$ cat src/rtl/rdma_pkt_fifo.sv
// rdma_pkt_fifo: store-and-forward packet buffer between the RDMA RX and TX
// beat streams. Beats are written as they arrive. A packet becomes readable
// only after its last beat is stored. A packet that cannot fit is tail-dropped
// as a whole, so downstream only ever sees complete packets.
module rdma_pkt_fifo #(
    parameter int DATA_W = 64,
    parameter int DEPTH  = 64,
    parameter int CNT_W  = 16
) (
    input  logic                     clk,
    input  logic                     rst,
    input  logic                     rx_valid,
    input  logic [DATA_W-1:0]        rx_data,
    input  logic                     rx_last,
    output logic                     tx_valid,
    input  logic                     tx_ready,
    output logic [DATA_W-1:0]        tx_data,
    output logic                     tx_last,
    output logic [$clog2(DEPTH):0]   pkt_count,
    output logic [CNT_W-1:0]         drop_count,
    output logic [$clog2(DEPTH):0]   fill_level
);

    localparam int AW = $clog2(DEPTH);
    localparam int PW = AW + 1;
    localparam logic [PW-1:0]    PTR_ONE  = PW'(1);
    localparam logic [PW-1:0]    DEPTH_P  = PW'(DEPTH);
    localparam logic [CNT_W-1:0] CNT_MAX  = {CNT_W{1'b1}};
    localparam logic [CNT_W-1:0] CNT_ONE  = CNT_W'(1);

    // Storage: {last, data} per entry
    logic [DATA_W:0]    mem_r [DEPTH];

    logic [PW-1:0]      wr_ptr_r;
    logic [PW-1:0]      commit_ptr_r;
    logic [PW-1:0]      rd_ptr_r;
    logic               dropping_r;
    logic [PW-1:0]      pkt_count_r;
    logic [CNT_W-1:0]   drop_count_r;
    logic [PW-1:0]      fill_level_r;
    logic               tx_valid_r;
    logic [DATA_W-1:0]  tx_data_r;
    logic               tx_last_r;

    logic [PW-1:0]      used_s;
    logic               full_s;
    logic [PW-1:0]      wr_nxt_s;
    logic [PW-1:0]      commit_nxt_s;
    logic               dropping_nxt_s;
    logic               mem_we_s;
    logic               pkt_inc_s;
    logic               drop_inc_s;
    logic               tx_hs_s;
    logic [PW-1:0]      rd_nxt_s;
    logic               pkt_dec_s;
    logic               ld_valid_s;
    logic [DATA_W:0]    rd_word_s;
    logic [PW-1:0]      pkt_nxt_s;

    // Fullness uses the pointers from before this edge, so a read in the
    // same cycle never rescues a beat that arrives on a full buffer.
    always_comb begin
        used_s = wr_ptr_r - rd_ptr_r;
        full_s = (used_s == DEPTH_P);
    end

    // RX decision: store, tail-drop the partial packet, or discard while dropping
    always_comb begin
        wr_nxt_s       = wr_ptr_r;
        commit_nxt_s   = commit_ptr_r;
        dropping_nxt_s = dropping_r;
        mem_we_s       = 1'b0;
        pkt_inc_s      = 1'b0;
        drop_inc_s     = 1'b0;
        if (rx_valid) begin
            if (dropping_r) begin
                if (rx_last) begin
                    dropping_nxt_s = 1'b0;
                    drop_inc_s     = 1'b1;
                end else begin
                    dropping_nxt_s = 1'b1;
                end
            end else if (!full_s) begin
                mem_we_s = 1'b1;
                wr_nxt_s = wr_ptr_r + PTR_ONE;
                if (rx_last) begin
                    commit_nxt_s = wr_ptr_r + PTR_ONE;
                    pkt_inc_s    = 1'b1;
                end else begin
                    commit_nxt_s = commit_ptr_r;
                end
            end else begin
                // Rewind to the last committed packet boundary
                wr_nxt_s = commit_ptr_r;
                if (rx_last) begin
                    drop_inc_s = 1'b1;
                end else begin
                    dropping_nxt_s = 1'b1;
                end
            end
        end else begin
            wr_nxt_s = wr_ptr_r;
        end
    end

    // TX side: rd_ptr addresses the beat currently shown on the output
    // register. Only commits from earlier edges are visible, which gives the
    // one-cycle gap between the rx_last edge and the rising tx_valid.
    always_comb begin
        tx_hs_s    = tx_valid_r & tx_ready;
        pkt_dec_s  = tx_hs_s & tx_last_r;
        if (tx_hs_s) begin
            rd_nxt_s = rd_ptr_r + PTR_ONE;
        end else begin
            rd_nxt_s = rd_ptr_r;
        end
        ld_valid_s = (rd_nxt_s != commit_ptr_r);
        rd_word_s  = mem_r[rd_nxt_s[AW-1:0]];
    end

    // Packet count: a commit and a last-beat handshake in one cycle cancel
    always_comb begin
        case ({pkt_inc_s, pkt_dec_s})
            2'b10:   pkt_nxt_s = pkt_count_r + PTR_ONE;
            2'b01:   pkt_nxt_s = pkt_count_r - PTR_ONE;
            default: pkt_nxt_s = pkt_count_r;
        endcase
    end

    // Beat storage write port
    always_ff @(posedge clk) begin
        if (!rst && mem_we_s) begin
            mem_r[wr_ptr_r[AW-1:0]] <= {rx_last, rx_data};
        end
    end

    // Pointers, flags, counters and the fall-through output register
    always_ff @(posedge clk) begin
        if (rst) begin
            wr_ptr_r     <= {PW{1'b0}};
            commit_ptr_r <= {PW{1'b0}};
            rd_ptr_r     <= {PW{1'b0}};
            dropping_r   <= 1'b0;
            pkt_count_r  <= {PW{1'b0}};
            drop_count_r <= {CNT_W{1'b0}};
            fill_level_r <= {PW{1'b0}};
            tx_valid_r   <= 1'b0;
            tx_data_r    <= {DATA_W{1'b0}};
            tx_last_r    <= 1'b0;
        end else begin
            wr_ptr_r     <= wr_nxt_s;
            commit_ptr_r <= commit_nxt_s;
            rd_ptr_r     <= rd_nxt_s;
            dropping_r   <= dropping_nxt_s;
            pkt_count_r  <= pkt_nxt_s;
            fill_level_r <= wr_nxt_s - rd_nxt_s;
            if (drop_inc_s && (drop_count_r != CNT_MAX)) begin
                drop_count_r <= drop_count_r + CNT_ONE;
            end else begin
                drop_count_r <= drop_count_r;
            end
            tx_valid_r <= ld_valid_s;
            if (ld_valid_s) begin
                tx_data_r <= rd_word_s[DATA_W-1:0];
                tx_last_r <= rd_word_s[DATA_W];
            end else begin
                tx_data_r <= {DATA_W{1'b0}};
                tx_last_r <= 1'b0;
            end
        end
    end

    assign tx_valid   = tx_valid_r;
    assign tx_data    = tx_data_r;
    assign tx_last    = tx_last_r;
    assign pkt_count  = pkt_count_r;
    assign drop_count = drop_count_r;
    assign fill_level = fill_level_r;

endmodule
$ cat config.mk
export PLATFORM = ihp-sg13g2
export DESIGN_NAME = rdma_pkt_fifo
export DESIGN_NICKNAME = d
export VERILOG_FILES = /design/src/rtl/rdma_pkt_fifo.sv
export SDC_FILE = /design/constraint.sdc
export NUM_CORES = 2
export LEC_CHECK = 0
export BUFFER_PORTS_ARGS = -buffer_cell sg13g2_buf_4
export CORE_ASPECT_RATIO = 1.75
export CORE_UTILIZATION = 55
export DETAILED_ROUTE_END_ITERATION = 6
export PLACE_DENSITY = 0.85
export SETUP_SLACK_MARGIN = 0.4
export SLEW_MARGIN = 20
export SYNTH_ARGS = -nofsm -noshare
export SYNTH_HDL_FRONTEND = slang
export SYNTH_MEMORY_MAX_BITS = 65536
export SYNTH_SLANG_ARGS = --single-unit
$ cat constraint.sdc
create_clock -name clk -period 2.8 [get_ports clk]
set_input_delay 0.28 -clock clk [delete_from_list [all_inputs] [get_ports clk]]
set_output_delay 0.28 -clock clk [all_outputs]
set_load 0.01 [all_outputs]
==> impl_metrics.yaml <==
synth:
  yosysWarnings: 1
  ys_seq_area_share_pct: 58.9
  syn_area_um2: 356000
  synth_cells: 11800
  synth-seq-cells: 4278
  yosysUniqueCellTypes: 37
  syn_area_per_cell_um2: 30.2
clock_network:
  clkTransAtPathRegs_ns: 0.03
  cts.path.max_buffers: 4
  cts_tree: "done"
  clock_latency_ns: 0.53
  numCtsBuffers: 672
  clock_sinks: 4278
  cts_max_level: 7
  root_buffer: "buf_16"
place:
  numPortBuffers: 164
  place_ws_ns: -0.0256
  gp_congestion: 0.488
  dp_hpwl_mm: 618
  dpl_cell_area_um2: 395000
sta:
  fin_skew_ns: 0.0357
  rsz0062_at_grt: "yes"
  setup_viol_count_final: 0
  finalHoldViolCount: 0
  drv_slew: 0
  drv_fanout: 11
  fin_crit_sh_pct: 86.6
  tightest_slew_ns: 0.505
  finalWorstSetupSlack_ns: 0.375
  fin_crit_ns: 2.43
  slew_headroom_pct: 79.9
  fmax_mhz: 412
hold_path:
  hp-class: "flop to flop"
finish:
  synthToLayoutAreaGrowth_pct: 21.5
  final_cell_mix: "tiehi, dfrbpq_1, mux2_1, mux4_1, buf_1"
  fillers: 25300
  drive_above_1_share_pct: 10.3
  num-nets-final: 17800
  mostFrequentLayoutCell: "tiehi"
  fin_area_um2: 433000
drt:
  ant_nets: 0
  viasPerCell: 6.78
  firstDrtPassIters: 5
  finalWirelength_mm: 842
  drt_iter0_markers: 9292
  vias: 121000
  drc: 0
  post_drt_wl_per_cell_um: 47.3
setup_path:
  required_ns: 3.21
  critPathKind: "primary input to flop"
  cp_max_fo: 6
  worstSetupEndpoint: "fill_level[6]$_SDFF_PP0_"
  timing.rr.start: "rd_ptr_r[2]$_SDFF_PP0_"
  reg2regPathDepth: 11
  crit_path_start_kind: "primary input"
  endpoint_kind: "flop"
  rr_endpoint: "mem_r[58][16]$_DFFE_PP_"
  arrival_ns: 2.84
  startpoint: "tx_ready"
  r2r_slack_ns: 0.42
floorplan:
  rows: 281
  io_pins: 165
  taps: 0
  core_area_um2: 645000
  start_util_pct: 55.2
  die_y_mm: 1.10
  dieArea_um2: 707000
  die_w_um: 643
global_routing:
  grt_max_degree: 17
  grt_remaining_overflow: 0
  antenna_found_initial: 35
  grt_first_pass_wirelength_mm: 1170
  track_usage_pct: 14.8
  grt_pass1_vias: 122000
pwr:
  leakage_uw: 16.9
  power_density_nw_per_um2: 355
  max-vdd-ir-drop_mv: 13.7
outcome:
  status: "finished, violations left"
  violations: "max-fanout violations"
run:
  maxCapViolations: 0
==> cell families after synthesis <==
group                  after synthesis  synth area share [%]
AO/OA/AOI/OAI                       65                 0.182
multiplexers                      5570                  35.9
XOR/XNOR                            58                 0.236
flip-flops                        4278                  58.9
buffers and inverters             1463                  3.97
other                                1               0.00204
AND/OR/NAND/NOR                    361                 0.886
==> sequential cells by signal, summed over array words and instances (netlist names) <==
| signal | cells |
|---|---|
| pkt_count | 7 |
| tx_valid | 1 |
| fill_level | 7 |
| commit_ptr_r | 7 |
| tx_last | 1 |
| mem_r | 4160 |
| dropping_r | 1 |
| tx_data | 64 |
| wr_ptr_r | 7 |
| drop_count | 16 |
| rd_ptr_r | 7 |
==> critical path, cell delays in order <==
cell and delay, ns:
dlygate4sd3_1 0.41, buf_4 0.15, and4_2 0.25, xor2_1 0.15
buf_2 0.12, buf_8 0.11, buf_1 0.17, buf_1 0.22
nor4_1 0.08, a22oi_1 0.16, nand2_2 0.11, nor2_1 0.13
a221oi_1 0.12, nor4_1 0.19, mux2_1 0.21
==> per-stage QoR <==
step                      total power (uW)  setup TNS [ns]  utilization [%]  hold slack [ns]  std cells
after floorplan                      91600               0                -            0.274      16100
after global placement               94100               0             61.2            0.286      16900
after detailed placement             94200         -0.0256             61.2            0.293      16900
after CTS                           153000               0             66.9          0.00701      17800
after global routing                156000               0             67.0          0.00860      17800
final                               154000               0             67.0            0.313      17800
==> power breakdown <==
part / internal, uW / switching (uW)
Sequential: 84800 / 738
Clock: 40200 / 19600
Combinational: 4420 / 4010
==> worst min path at each step <==
stage | start | endpoint | slack (ns) | depth (start not counted)
2_1_floorplan | dropping_r$_SDFFE_PP0P_ | dropping_r$_SDFFE_PP0P_ | 0.27 | 2
3_3_place_gp | dropping_r$_SDFFE_PP0P_ | dropping_r$_SDFFE_PP0P_ | 0.29 | 2
3_5_place_dp | dropping_r$_SDFFE_PP0P_ | dropping_r$_SDFFE_PP0P_ | 0.29 | 2
4_1_cts | rx_data[45] | mem_r[37][45]$_DFFE_PP_ | 0.007 | 3
5_1_grt | rx_data[24] | mem_r[34][24]$_DFFE_PP_ | 0.009 | 3
6_report | dropping_r$_SDFFE_PP0P_ | dropping_r$_SDFFE_PP0P_ | 0.31 | 2
==> area by class of cell <==
cell class | count | area, um2 | share of cell area [%]
inverter | 11 | 59.9 | 0.0138
sequential | 4278 | 210000 | 48.4
tie | 4278 | 31000 | 7.18
multi-input combinational | 6054 | 132000 | 30.6
timing repair buffer | 2397 | 24300 | 5.61
clock buffer | 777 | 35200 | 8.15
antenna | 10 | 54.4 | 0.0126
clock inverter | 1 | 7.26 | 0.00168
==> per-layer routing <==
metal	wire length (um)	track usage, %	vias to the layer above
Metal1	-	-	56400
Metal2	447000	37.4	59500
Metal4	57500	1.91	122
Metal5	1240	0.0276	-
Metal3	336000	21.3	4694
==> cell usage after synthesis, drive strengths merged <==
cell	instances	area (um2)
dfrbpq	4278	210000
mux2	4236	76900
buf	1452	14100
mux4	1334	50800
nor2	103	748
nor2b	71	648
nand2	67	497
xnor2	32	464
nor3	28	283
xor2	26	377
a21oi	24	223
o21ai	24	218
and2	20	181
nand3	17	154
nor4	14	185
inv	11	59.9
nand2b	11	99.8
nand4	10	109
a22oi	8	86.8
and3	6	76.2
a21o	5	63.5
and4	5	72.6
a221oi	4	58.1
or2	4	36.3
nand3b	3	38.1
or3	1	12.7
or4	1	14.5
tiehi	1	7.26
==> repair_timing <==
| item | CTS | global route |
|---|---|---|
| cloned | 0 | 0 |
| gates resized for setup | 90 | 135 |
| endpoints found under the setup margin | 232 | 1665 |
| hold buffers | 70 | 5 |
| setup buffers | 12 | 24 |
| pin swaps | 5 | 6 |
| hold endpoints to repair | 1506 | 10 |
Power figures use the tool's default switching activity.
